===== config.mk =====
export PLATFORM = asap7
export DESIGN_NAME = mf_frame_ctrl
export DESIGN_NICKNAME = d
export VERILOG_FILES = /design/src/rtl/mf_frame_ctrl.sv
export SDC_FILE = /design/constraint.sdc
export NUM_CORES = 1
export LEC_CHECK = 0
export BUFFER_PORTS_ARGS = -buffer_cell BUFx2_ASAP7_75t_R
export CORE_AREA = 1 1 10.2 10.4
export CORNER = TC
export CTS_BUF_LIST = BUFx16f_ASAP7_75t_R
export CTS_CLUSTER_SIZE = 24
export DETAILED_ROUTE_END_ITERATION = 7
export DIE_AREA = 0 0 11.2 11.4
export PLACE_DENSITY_LB_ADDON = 0.1
export SYNTH_ARGS = -nofsm -noshare
export SYNTH_HDL_FRONTEND = slang
export SYNTH_SLANG_ARGS = --single-unit

===== constraint.sdc =====
# times in ps, capacitances in fF
create_clock -name clk -period 435 [get_ports clk]
set_input_delay 43.5 -clock clk [delete_from_list [all_inputs] [get_ports clk]]
set_output_delay 43.5 -clock clk [all_outputs]
set_load 1 [all_outputs]

===== src/rtl/mf_frame_ctrl.sv =====
// mf_frame_ctrl: AXI-Stream frame sequencer in front of the MeanFilter.
//
// Locks to SOF (tuser), counts columns/rows and regenerates clean tuser/tlast
// for the filter. After the last pixel of a frame, it injects FL = WINDOW_SIZE/2
// flush lines of PAD_VALUE so the window can emit its final output rows.
// Framing errors are sticky. The software enable is only honoured in IDLE.
//
// Ports:
//   clk, rst            clock, synchronous active-high reset
//   enable              accept new frames (sampled in IDLE only)
//   err_clear           pulse: clears sticky errors (and stats counters)
//   s_axis_*            upstream pixel stream (tdata/tvalid/tlast/tuser/tready)
//   m_axis_*            stream to the filter (tdata/tvalid/tlast/tuser/tready)
//   in_valid            1 = real pixel, 0 = flush pad
//   busy                frame in progress (state != IDLE)
//   frame_done          one-cycle pulse once the frame and its flush are sent
//   err_line, err_sof   sticky: input tlast mismatch / SOF seen mid-frame
//
// Optional build macro MF_FRAME_STATS_EN adds frame_cnt[15:0] and
// drop_cnt[15:0] (saturating, cleared by rst or err_clear).
module mf_frame_ctrl #(
  parameter int          DATA_WIDTH   = 8,
  parameter int          FRAME_WIDTH  = 640,
  parameter int          FRAME_HEIGHT = 512,
  parameter int          WINDOW_SIZE  = 3,
  parameter int unsigned PAD_VALUE    = 0
) (
  input  logic                  clk,
  input  logic                  rst,
  input  logic                  enable,
  input  logic                  err_clear,
  input  logic [DATA_WIDTH-1:0] s_axis_tdata,
  input  logic                  s_axis_tvalid,
  input  logic                  s_axis_tlast,
  input  logic                  s_axis_tuser,
  output logic                  s_axis_tready,
  output logic [DATA_WIDTH-1:0] m_axis_tdata,
  output logic                  m_axis_tvalid,
  output logic                  m_axis_tlast,
  output logic                  m_axis_tuser,
  input  logic                  m_axis_tready,
  output logic                  in_valid,
  output logic                  busy,
  output logic                  frame_done,
  output logic                  err_line,
  output logic                  err_sof
`ifdef MF_FRAME_STATS_EN
  ,
  output logic [15:0]           frame_cnt,
  output logic [15:0]           drop_cnt
`endif
);

  localparam int FL   = WINDOW_SIZE / 2;
  localparam int CW   = (FRAME_WIDTH > 1) ? $clog2(FRAME_WIDTH) : 1;
  localparam int RW_H = (FRAME_HEIGHT > 1) ? $clog2(FRAME_HEIGHT) : 1;
  localparam int RW_F = $clog2(FL + 1);
  localparam int RW   = (RW_H > RW_F) ? RW_H : RW_F;
  localparam int FL_LAST_I = (FL > 0) ? FL - 1 : 0;

  localparam logic [CW-1:0] COL_LAST = CW'(FRAME_WIDTH - 1);
  localparam logic [RW-1:0] ROW_LAST = RW'(FRAME_HEIGHT - 1);
  localparam logic [RW-1:0] FL_LAST  = RW'(FL_LAST_I);
  localparam logic [DATA_WIDTH-1:0] PAD = DATA_WIDTH'(PAD_VALUE);

  typedef enum logic [1:0] {S_IDLE, S_ACTIVE, S_FLUSH} state_e;

  state_e          state_q, state_d;
  logic [CW-1:0]   col_q, col_d;
  logic [RW-1:0]   row_q, row_d;
  logic            done_q, done_d;
  logic            err_line_q, err_line_d;
  logic            err_sof_q, err_sof_d;
  logic            line_set, sof_set, drop;

  // A mid-frame SOF turns the current beat into pixel (0,0) of a new frame,
  // so every decision on this beat uses the effective position.
  logic            restart;
  logic [CW-1:0]   eff_col;
  logic [RW-1:0]   eff_row;
  logic            eff_last;

  assign restart  = s_axis_tuser && ((col_q != '0) || (row_q != '0));
  assign eff_col  = restart ? '0 : col_q;
  assign eff_row  = restart ? '0 : row_q;
  assign eff_last = (eff_col == COL_LAST);

  // State and counter registers
  always_ff @(posedge clk) begin
    if (rst) begin
      state_q    <= S_IDLE;
      col_q      <= '0;
      row_q      <= '0;
      done_q     <= 1'b0;
      err_line_q <= 1'b0;
      err_sof_q  <= 1'b0;
    end else begin
      state_q    <= state_d;
      col_q      <= col_d;
      row_q      <= row_d;
      done_q     <= done_d;
      err_line_q <= err_line_d;
      err_sof_q  <= err_sof_d;
    end
  end

  // Next-state logic
  always_comb begin
    state_d  = state_q;
    col_d    = col_q;
    row_d    = row_q;
    done_d   = 1'b0;
    line_set = 1'b0;
    sof_set  = 1'b0;
    drop     = 1'b0;
    case (state_q)
      S_IDLE: begin
        // Non-SOF beats are drained; the SOF beat stays upstream for ACTIVE.
        drop = enable && s_axis_tvalid && !s_axis_tuser;
        if (enable && s_axis_tvalid && s_axis_tuser) begin
          state_d = S_ACTIVE;
          col_d   = '0;
          row_d   = '0;
        end
      end
      S_ACTIVE: begin
        if (s_axis_tvalid && m_axis_tready) begin
          line_set = (s_axis_tlast != eff_last);
          sof_set  = restart;
          if (eff_last) begin
            col_d = '0;
            if (eff_row == ROW_LAST) begin
              row_d = '0;
              if (FL == 0) begin
                state_d = S_IDLE;
                done_d  = 1'b1;
              end else begin
                state_d = S_FLUSH;
              end
            end else begin
              row_d = eff_row + 1'b1;
            end
          end else begin
            col_d = eff_col + 1'b1;
            row_d = eff_row;
          end
        end
      end
      S_FLUSH: begin
        // row_q counts flush lines here.
        if (m_axis_tready) begin
          if (col_q == COL_LAST) begin
            col_d = '0;
            if (row_q == FL_LAST) begin
              row_d   = '0;
              state_d = S_IDLE;
              done_d  = 1'b1;
            end else begin
              row_d = row_q + 1'b1;
            end
          end else begin
            col_d = col_q + 1'b1;
          end
        end
      end
      default: state_d = S_IDLE;
    endcase

    // Sticky errors: set wins over clear.
    err_line_d = line_set ? 1'b1 : (err_clear ? 1'b0 : err_line_q);
    err_sof_d  = sof_set  ? 1'b1 : (err_clear ? 1'b0 : err_sof_q);
  end

  // Outputs. Combinational outputs are forced low while rst is held so the
  // block looks quiet even before the reset edge lands.
  always_comb begin
    s_axis_tready = 1'b0;
    m_axis_tvalid = 1'b0;
    m_axis_tdata  = '0;
    m_axis_tlast  = 1'b0;
    m_axis_tuser  = 1'b0;
    in_valid      = 1'b0;
    busy          = 1'b0;
    if (!rst) begin
      busy = (state_q != S_IDLE);
      case (state_q)
        S_IDLE: s_axis_tready = enable && !s_axis_tuser;
        S_ACTIVE: begin
          s_axis_tready = m_axis_tready;
          m_axis_tvalid = s_axis_tvalid;
          m_axis_tdata  = s_axis_tdata;
          m_axis_tuser  = (eff_col == '0) && (eff_row == '0);
          m_axis_tlast  = eff_last;
          in_valid      = 1'b1;
        end
        S_FLUSH: begin
          m_axis_tvalid = 1'b1;
          m_axis_tdata  = PAD;
          m_axis_tlast  = (col_q == COL_LAST);
        end
        default: ;
      endcase
    end
  end

  assign frame_done = done_q;
  assign err_line   = err_line_q;
  assign err_sof    = err_sof_q;

`ifdef MF_FRAME_STATS_EN
  logic [15:0] frame_cnt_q, drop_cnt_q;

  always_ff @(posedge clk) begin
    if (rst || err_clear) begin
      frame_cnt_q <= '0;
      drop_cnt_q  <= '0;
    end else begin
      if (done_d && (frame_cnt_q != 16'hFFFF)) frame_cnt_q <= frame_cnt_q + 16'd1;
      if (drop && (drop_cnt_q != 16'hFFFF))    drop_cnt_q  <= drop_cnt_q + 16'd1;
    end
  end

  assign frame_cnt = frame_cnt_q;
  assign drop_cnt  = drop_cnt_q;
`endif

endmodule


* After elaboration in Yosys (flattened, before gate mapping) *
Cells that the tools add are included.

word-level totals
  bits in registers = 24
  logic and storage cells = 93

operators by class
  add/subtract/negate cells = 4
  equal/unequal tests = 13
  multiplexer cells = 45
  bitwise gates (word level) = 3
  reduce and logical (&&, ||, !) cells = 22

operators by type and width
  kind                     count
  $mux W9                  8
  $mux W10                 6
  $pmux W10 S3             1
  $pmux W9 S3              1
  $add A10 B1 Y10 const B  2
  $eq A10 B10 Y1 const B   2
  $add A9 B1 Y9 const B    2
  $logic_not A9 Y1         2
  $mux W1                  16
  $mux W8                  2
  $mux W2                  7
  $ne A2 B2 Y1 const B     7
  $logic_not A10 Y1        1
  $reduce_bool A10 Y1      1
  $eq A9 B9 Y1 const B     1
  $reduce_bool A9 Y1       1
  $reduce_and A7 Y1        1
  $logic_and A1 B1 Y1      6
  $pmux W1 S2              3
  $pmux W2 S3              1
  $reduce_bool A2 Y1       3
  $reduce_and A5 Y1        1
  $reduce_and A4 Y1        1
  $reduce_or A4 Y1         1
  8 further kinds          10

* Logic depth before layout (Yosys ltp) *
Gate-level depths: netlist of the first run.

  depth after elaboration = 9
  gate-level depth with buffers = 8

* Worst setup path before layout of the first run *
Ideal clock, no wire load.

  path kind = register to register
  start = register col_q[2]
  end = register row_q[6]
  data arrival time = 301.0 ps
  required time = 414.9 ps
  slack = 113.9 ps
  stages on the path, launching flop included = 8
  buffers on the path = 1
  path through = DFFHQNx1 -> OR4x2 -> OR5x1 -> AO32x1 -> BUFx6f -> OR3x1 -> NAND2x1 -> OA211x2

between the ends
  word-level cells in the longest chain between the ends = 9
  elaborated cells on any way between the ends = 15
  those cells by class = add/sub: 1; eq/ne: 4; mux: 6; reduce/logical: 4

RTL lines
  item                                                  line      RTL
  from (decl)                                           69        logic [CW-1:0] col_q, col_d;
  from (signal assigned)                                99        col_q <= col_d;
  $reduce_bool A10 Y1                                   83        assign restart = s_axis_tuser && ((col_q != '0) || (row_q != '0));
  $logic_or A1 B1 Y1                                    83
  $logic_and A1 B1 Y1                                   83
  $mux W9                                               85        assign eff_row = restart ? '0 : row_q;
  $add A9 B1 Y9 / $eq A9 B9 Y1 (equally long branches)  141, 132
  $mux W9                                               132       if (eff_row == ROW_LAST) begin
  $mux W9                                               130       if (eff_last) begin
  $mux W9                                               127       if (s_axis_tvalid && m_axis_tready) begin
  $pmux W9 S3                                           116       case (state_q)
  to (signal assigned)                                  100       row_q <= row_d;
  to (decl)                                             70        logic [RW-1:0] row_q, row_d;

Parallel ways exist; a longest one is shown, timed or not. The select of a mux whose other input is x is not followed.
A chain may end at the register's enable or synchronous reset.

* Final worst setup path of the first run *
  start = register row_q[0]
  end = output port m_axis_tlast

between the ends
  word-level cells in the longest chain between the ends = 7

RTL lines
  item                 line  RTL
  $reduce_bool A9 Y1   83
  $logic_or A1 B1 Y1   83
  $logic_and A1 B1 Y1  83
  $mux W10             84    assign eff_col = restart ? '0 : col_q;
  $eq A10 B10 Y1       86    assign eff_last = (eff_col == COL_LAST);
  $pmux W1 S2          186   case (state_q)
  $mux W1              184   if (!rst) begin
  to (decl)            39    output logic m_axis_tlast,

No other way between the ends.

==> reports/results.txt, run 1 <==
outcome: completed
final period utilization: 86.3%
worst rel slew slack: 66.2%
CTS tree: built
drt pass-1 iters: 4
routed via count: 1889
syn_area_per_cell: 0.121 sq um
post-CTS setup buffers: 0
Crit. Startpoint: row_q[0]
max-slew violations: 0
Core Area: 83.8 sq um
IO Count: 33
hold buffers post-CTS: 0
DR WL M4: 31 microns
Synth Register Bits: 24
sequential area share after synthesis: 28.6%
Peak Freq: 2660 MHz
Synthesized Nets: 218
final WL: 525 microns
Num CTS Buffers: 3
Nets: 245
Total GRT Usage: 5.09%
GP Congestion: 0.567
Critical Path Sink Type: output pin
Die Y-Extent: 11.4 microns
H-tree lvl count: 1
Routed wire per std cell: 1.77 microns
maximum clock path buffer count: 2
PwrDens: 5660 nW/um^2
post-synthesis cell type count: 33
DIE WIDTH: 11.2 microns
Initial Util: 29.2%
asr flop ratio synth: 0%
arrival time at the worst endpoint: 332 ps
CTS Sinks: 24
Setup Skew: 3.11 ps
Worst R2R Start: col_q[0]
vias in the first global route: 1822
largest net degree at the start of global routing: 17
Min-Delay Path Class: in -> reg
CTS root buffer: BUFx16f
FP Rows: 34
Synthesis Warnings: 1
Core Util, Final: 34.5%
M2 Routed Length: 224 microns
Worst-Margin Slew: 108 ps
gr ovfl total: 0
post-placement cell area: 27.9 sq um
Layout area overhead: 18.3%
input/output buffers: 32
post_cts resized: 0
Post-Syn Area: 24.4 sq um
dpl hpwl: 399 microns
RSZ-0062 raised after global routing: false
max cap viols: 0
worst-skew pair later-pin latency: 39 ps
leakage power total: 28.0 nW
Cells after Synth: 202
drt first-iter violations: 37
fraction of layout cells with a size suffix above 1: 39.5%
DR vias/cell: 6.38
die area: 128 sq um
wire length on M3: 247 microns
DRC Markers: 0
top_reg_cell synth: DFFHQNx1
startpoint types: register
crit path kind: reg -> out
total power draw: 0.164 mW
Crit Path Max Fanout: 7
Setup TNS Final: 0 ps
clock slew at reported path FFs: 12 ps
post-route cell area: 28.9 sq um
antenna cells: 0
minimum clock period: 375 ps
Critical Path RT: 392 ps
Peak VDD IR: 3.34 mV
HP Start: rst
Routed Antenna Nets: 0
Final Hold Fails: 0
first-pass GRT wire length: 846 microns
final setup vio count: 0
Layout fillers: 448
## synthesized netlist by cell type (all sizes together) (7+ instances only)
| master | instances | area (sq um) |
|---|---|---|
| DFFHQN | 24 | 7.00 |
| AND2 | 19 | 1.72 |
| INV | 17 | 0.773 |
| AND3 | 15 | 1.31 |
| AO21 | 15 | 1.31 |
| OR3 | 15 | 1.31 |
| BUF | 11 | 0.962 |
| NAND2 | 11 | 0.962 |
| AND4 | 8 | 0.831 |
| AO32 | 8 | 0.933 |
| OA21 | 7 | 0.714 |
## stage by stage
stage | std cells | hold slack [ps] | setup WS [ps]
3_5_place_dp | 292 | 67.2 | 87.1
4_1_cts | 296 | 29.8 | 58.7
5_1_grt | 296 | 30.6 | 48.0
2_1_floorplan | 202 | 45.6 | 114
3_3_place_gp | 292 | 68.0 | 90.4
6_report | 296 | 30.1 | 59.8
## layout by cell type (no fill, tap or decap), types with 2 or more instances in the layout
cell type  count
AND4x1         7
AO32x1         8
NAND2x1       11
NOR3x1         2
NOR2x1         4
OA211x2        6
AO33x2         2
AND3x1        15
BUFx16f        3
XNOR2x2        3
BUFx2         32
OAI21x1        5
AOI211x1       2
AOI21x1        6
OR4x1          3
OR5x1          2
DFFHQNx1      24
AND2x2        18
AO21x1        15
XOR2x2         5
OR2x2          6
OR3x1         15
INVx2          2
XNOR2x1        2
INVx1         15
OA21x2         7
## path summary, 6_finish.rpt
check	slack, ps	end	cells after the start
worst max register to register	87	row_q[7]	6
worst max-delay path	60	m_axis_tlast	6
worst min-delay path	30	state_q[1]	2
worst min register to register	67	err_line	2
## where the power goes
part / leakage, nW / internal (mW) / switching (mW)
Sequential: 5.26 / 0.0671 / 0.00162
Combinational: 21.1 / 0.00964 / 0.0107
Clock: 1.61 / 0.0488 / 0.0256
## sequential cells by signal (all words and copies together) (netlist names)
signal,cells
row_q,9
frame_done,1
col_q,10
err_sof,1
err_line,1
state_q,2
## cell families after synthesis
logic type	count (synthesis)	share of synthesized area (%)
xor gates and xnor gates	10	6.68
AOI/OAI and AO/OA	53	24.4
buffers and inverters	28	7.10
DFF	24	28.6
and+or+nand+nor	87	33.2
## layout make-up
type                       instances  area (sq um)  share of cell area [%]
clock buffer                       3         0.962                    3.33
clock inverter                     1        0.0729                   0.252
inverter                          17         0.773                    2.67
multi-input combinational        150          15.7                    54.3
sequential                        24          7.00                    24.2
tap                               68          1.98                    6.86
timing repair buffer              33          2.42                    8.37
## worst max-delay path: stages, from the launching register on
cell and delay [ps]:
DFFHQNx1 73, AND4x1 38, AND4x1 53, AO21x1 49, AND2x2 37, OA21x2 23
BUFx2 18
## metal layers
layer	up-vias	track usage [%]	part of all wire, %
M7	-	0	0
M6	0	0	0
M5	0	1.62	4.2
M4	27	1.71	5.9
M3	76	9.81	47
M2	1008	11.7	43
M1	778	-	-
No activity file was read; power rests on OpenSTA's default activity.
==> run 2: changes to the inputs <==
Settings changed: CTS_BUF_LIST BUFx16f_ASAP7_75t_R to BUFx4_ASAP7_75t_R BUFx8_ASAP7_75t_R, SLEW_MARGIN from default to 5.
==> reports/results.txt, run 2 (synthesis results as in run 1) <==
Crit Path Max Fanout: 7
most frequent cells in the layout: BUFx2, DFFHQNx1, AND2x2
Setup TNS Final: 0 ps
final setup vio count: 0
fraction of layout cells with a size suffix above 1: 39.5%
drt first-iter violations: 51
Layout fillers: 444
arrival time at the worst endpoint: 354 ps
Initial Util: 29.2%
maximum clock path buffer count: 2
leakage power total: 26.8 nW
Total GRT Usage: 5.05%
Die Y-Extent: 11.4 microns
Nets: 245
H-tree lvl count: 1
input/output buffers: 32
max-slew violations: 0
RSZ-0062 raised after global routing: false
minimum clock period: 397 ps
crit path kind: reg -> out
pre-CTS setup slack: 87.1 ps
first-pass GRT wire length: 840 microns
final WL: 528 microns
routed via count: 1951
max cap viols: 0
Worst-Margin Slew: 108 ps
drt pass-1 iters: 4
Reg with most FFs: col_q
Peak VDD IR: 1.49 mV
hold buffers post-CTS: 0
Peak Freq: 2520 MHz
dpl hpwl: 399 microns
clock slew at reported path FFs: 28 ps
Core Area: 83.8 sq um
Critical Path Sink Type: output pin
IO Count: 33
Setup Skew: 3.35 ps
post_cts resized: 0
Hold Path Stages: 2
worst rel slew slack: 66.4%
Layout area overhead: 15.6%
FP Rows: 34
largest net degree at the start of global routing: 17
Critical Path RT: 392 ps
Final Hold Fails: 0
Cells after DPL: 292
Routed Antenna Nets: 0
die area: 128 sq um
Routed wire per std cell: 1.78 microns
worst-skew pair later-pin latency: 55 ps
DRC Markers: 0
DIE WIDTH: 11.2 microns
final non-filler cell total: 296
number of flip-flops in the largest register: 10
DR vias/cell: 6.59
GP Congestion: 0.567
CTS Sinks: 24
Num CTS Buffers: 3
CTS root buffer: BUFx4
PwrDens: 4370 nW/um^2
most common cell after layout, fill and taps aside: BUFx2
total power draw: 0.123 mW
Setup WS post-layout: 37.8 ps
Register-to-Register Path Depth: 6
gr ovfl total: 0
outcome: completed
post-CTS setup buffers: 0
Min-Delay Path Class: in -> reg
final period utilization: 91.3%
startpoint types: register
CTS tree: built
Hold Slack: 7.50 ps
antenna cells: 0
Largest regs: col_q (10), row_q (9), state_q (2)
vias in the first global route: 1822
==> run 2: final timing paths <==
kind             from            to  slack, ps
max          row_q[3]  m_axis_tlast         38
min reg2reg  err_line      err_line         66
max reg2reg  col_q[0]      row_q[7]         84
min               rst    state_q[1]          7
==> run 2: power by group <==
group	internal (mW)	total, mW	leakage (nW)	switching, mW
registers	0.0660	0.0676	5.26	0.00162
logic	0.00964	0.0204	21.1	0.0108
clock network	0.0136	0.0353	0.435	0.0218
total	0.0892	0.123	26.8	0.0341
==> run 2: final cells by class <==
class | instances | area [sq um] | share of cell area [%]
clock buffer | 3 | 0.306 | 1.08
clock inverter | 1 | 0.0729 | 0.258
inverter | 17 | 0.773 | 2.73
multi-input combinational | 150 | 15.7 | 55.6
sequential | 24 | 7.00 | 24.8
tap | 68 | 1.98 | 7.02
timing repair buffer | 33 | 2.42 | 8.57
==> run 2: layer usage <==
layer	routed length (microns)	global-route usage, %
M7	0	0
M6	0	0
M5	23	1.62
M4	35	1.71
M3	250	9.88
M2	219	11.4
==> run 2: metrics by stage <==
stage	cell area, sq um	util (%)
6_report	28.3	33.7
5_1_grt	28.3	33.7
4_1_cts	28.3	33.7
3_5_place_dp	27.9	33.3
3_3_place_gp	27.9	33.3
2_1_floorplan	24.4	-
==> run 2: critical path, cell delays in order (launching register included) <==
cell      delay, ps
DFFHQNx1         81
AND3x1           35
AND4x1           53
AO21x1           49
AND2x2           37
OA21x2           23
BUFx2            18
==> run 3: changes to the inputs <==
Settings changed: ABC_AREA from default to 1, CORE_AREA 1 1 10.2 10.4 to 1 1 11.1 11.3, DIE_AREA 0 0 11.2 11.4 to 0 0 12.1 12.3.
==> reports/results.txt, run 3 <==
final setup vio count: 0
minimum clock period: 410 ps
max-slew violations: 0
Routed wire per std cell: 1.70 microns
Post-Syn Area: 29.5 sq um
most frequent cells in the layout: NOR2x1, INVx1, NAND2x1
Cells after Synth: 265
routed via count: 2167
post-synthesis cell type count: 27
worst path bufs/invs: 2
Register-to-Register Path Depth: 10
final non-filler cell total: 370
Routed Antenna Nets: 0
Worst-Margin Slew: 139 ps
startpoint types: register
IO Count: 33
DIE WIDTH: 12.1 microns
RSZ-0062 raised after global routing: false
worst-path cell chain: NAND2x2 -> NOR2x2 -> NAND2x2 -> NOR2x2 -> NAND2x2 -> NAND2x2 -> INVx1 -> AO21x1 -> AND4x1 -> BUFx2
top_reg_cell synth: DFFHQNx1
most common cell after layout, fill and taps aside: NOR2x1
most frequent CP cell: NAND2x2
CTS Sinks: 24
DR WL M4: 29 microns
H-tree lvl count: 1
xor/xnor share of the synthesized area: 3.80%
compound-cell area share of the yosys netlist: 21.2%
hold buffers post-CTS: 0
wire length on M3: 291 microns
input/output buffers: 32
syn_area_per_cell: 0.111 sq um
worst-skew pair later-pin latency: 56 ps
combinational family with the most area after synthesis: simple AND/OR/NAND/NOR gates
PwrDens: 4510 nW/um^2
outcome: completed
die area: 149 sq um
R2R Path End: row_q[3]
crit path kind: reg -> out
antenna cells: 0
Worst R2R Start: col_q[1]
Largest regs: col_q (10), row_q (9), state_q (2)
post-synthesis simple-gate area fraction: 43.5%
Die Y-Extent: 12.3 microns
arrival time at the worst endpoint: 367 ps
worst rel slew slack: 56.7%
drt pass-1 iters: 2
Num CTS Buffers: 3
M2 Routed Length: 293 microns
Hold Path Stages: 2
clock slew at reported path FFs: 30 ps
Setup Skew: 3.88 ps
Setup TNS Final: 0 ps
final period utilization: 94.3%
Crit-path slowest cell: DFFHQNx1
Critical Path Sink Type: output pin
post-CTS setup buffers: 0
Total GRT Usage: 5.32%
reg-to-reg slack, setup: 96 ps
Yosys top cell area share: 23.7%
Core Area: 100 sq um
FP Rows: 37
first-pass GRT wire length: 1.02 mm
Min-Delay Path Class: in -> reg
adder-cell share of the synthesized area: 0%
fraction of layout cells with a size suffix above 1: 26.4%
DRC Markers: 0
CTS root buffer: BUFx4
Synth top cells by count: NOR2x1, INVx1, NAND2x1
vias in the first global route: 2061
Synthesis Warnings: 1
Synth Register Bits: 24
maximum clock path buffer count: 2
CTS tree: built
dpl hpwl: 504 microns
largest delay contributor family on the critical path: simple AND/OR/NAND/NOR gates
max cap viols: 0
sequential area share after synthesis: 23.7%
Largest stage delay, worst path: 87 ps
Nets: 313
post_cts resized: 0
Final Hold Fails: 0
Cells after DPL: 366
Layout area overhead: 15.3%
largest net degree at the start of global routing: 19
asr flop ratio synth: 0%
DR vias/cell: 5.86
HP Start: m_axis_tready
number of flip-flops in the largest register: 10
GP Congestion: 0.535
largest cells by area after synthesis: DFFHQNx1, NOR2x1, NAND2x1
Reg with most FFs: col_q
leakage power total: 29.6 nW
Critical Path RT: 392 ps
post-synth top area cell: DFFHQNx1
final WL: 628 microns
most frequent cell after synthesis: NOR2x1
Crit Path Max Fanout: 7
Initial Util: 29.4%
Synthesized Nets: 281
Hold Crit Endpoint: frame_done
Peak Freq: 2440 MHz
drt first-iter violations: 29
Hold Slack: 12.8 ps
gr ovfl total: 0
Peak VDD IR: 1.20 mV
## run 3: cells by family after synthesis
| group | after synthesis |
|---|---|
| AOI/OAI and AO/OA | 57 |
| xor gates and xnor gates | 7 |
| DFF | 24 |
| buffers and inverters | 45 |
| and+or+nand+nor | 132 |
## run 3: worst max path at each step
stage / end / cells past startpoint / start
after global placement: m_axis_tuser / 10 / row_q[2]
final: m_axis_tuser / 10 / row_q[2]
after floorplan: row_q[4] / 9 / state_q[1]
after detailed placement: m_axis_tuser / 10 / row_q[2]
after CTS: m_axis_tuser / 10 / row_q[2]
after global routing: m_axis_tuser / 10 / row_q[2]
## run 3: per-layer routing
| layer | GRT usage [%] | vias to the layer above | part of all wire (%) |
|---|---|---|---|
| M7 | 0 | - | 0 |
| M5 | 1.40 | 0 | 2.1 |
| M3 | 10.4 | 72 | 46 |
| M4 | 1.04 | 13 | 4.6 |
| M1 | - | 914 | - |
| M2 | 13.0 | 1168 | 47 |
| M6 | 0 | 0 | 0 |
## run 3: stage by stage
| stage | worst slack [ps] | instance area [sq um] | utilization [%] | power (mW) |
|---|---|---|---|---|
| 2_1_floorplan | 129 | 29.5 | - | 0.107 |
| 3_3_place_gp | 87.6 | 33.6 | 33.4 | 0.114 |
| 3_5_place_dp | 86.5 | 33.6 | 33.4 | 0.114 |
| 4_1_cts | 21.3 | 34.0 | 33.9 | 0.155 |
| 5_1_grt | 9.49 | 34.0 | 33.9 | 0.159 |
| 6_report | 24.8 | 34.0 | 33.9 | 0.153 |
## run 3: report_power, final
part	total [mW]	internal [mW]	switching (mW)
clock	0.0428	0.0203	0.0225
sequential	0.0705	0.0673	0.00320
combinational	0.0401	0.0153	0.0248
## run 3: cell type report
cell class / instances / area [sq um]
Sequential cell: 24 / 7.00
Fill cell: 548 / 66.3
Tap cell: 74 / 2.16
Clock buffer: 4 / 0.481
Multi-Input combinational cell: 196 / 20.2
Timing Repair Buffer: 33 / 2.42
Inverter: 39 / 1.75
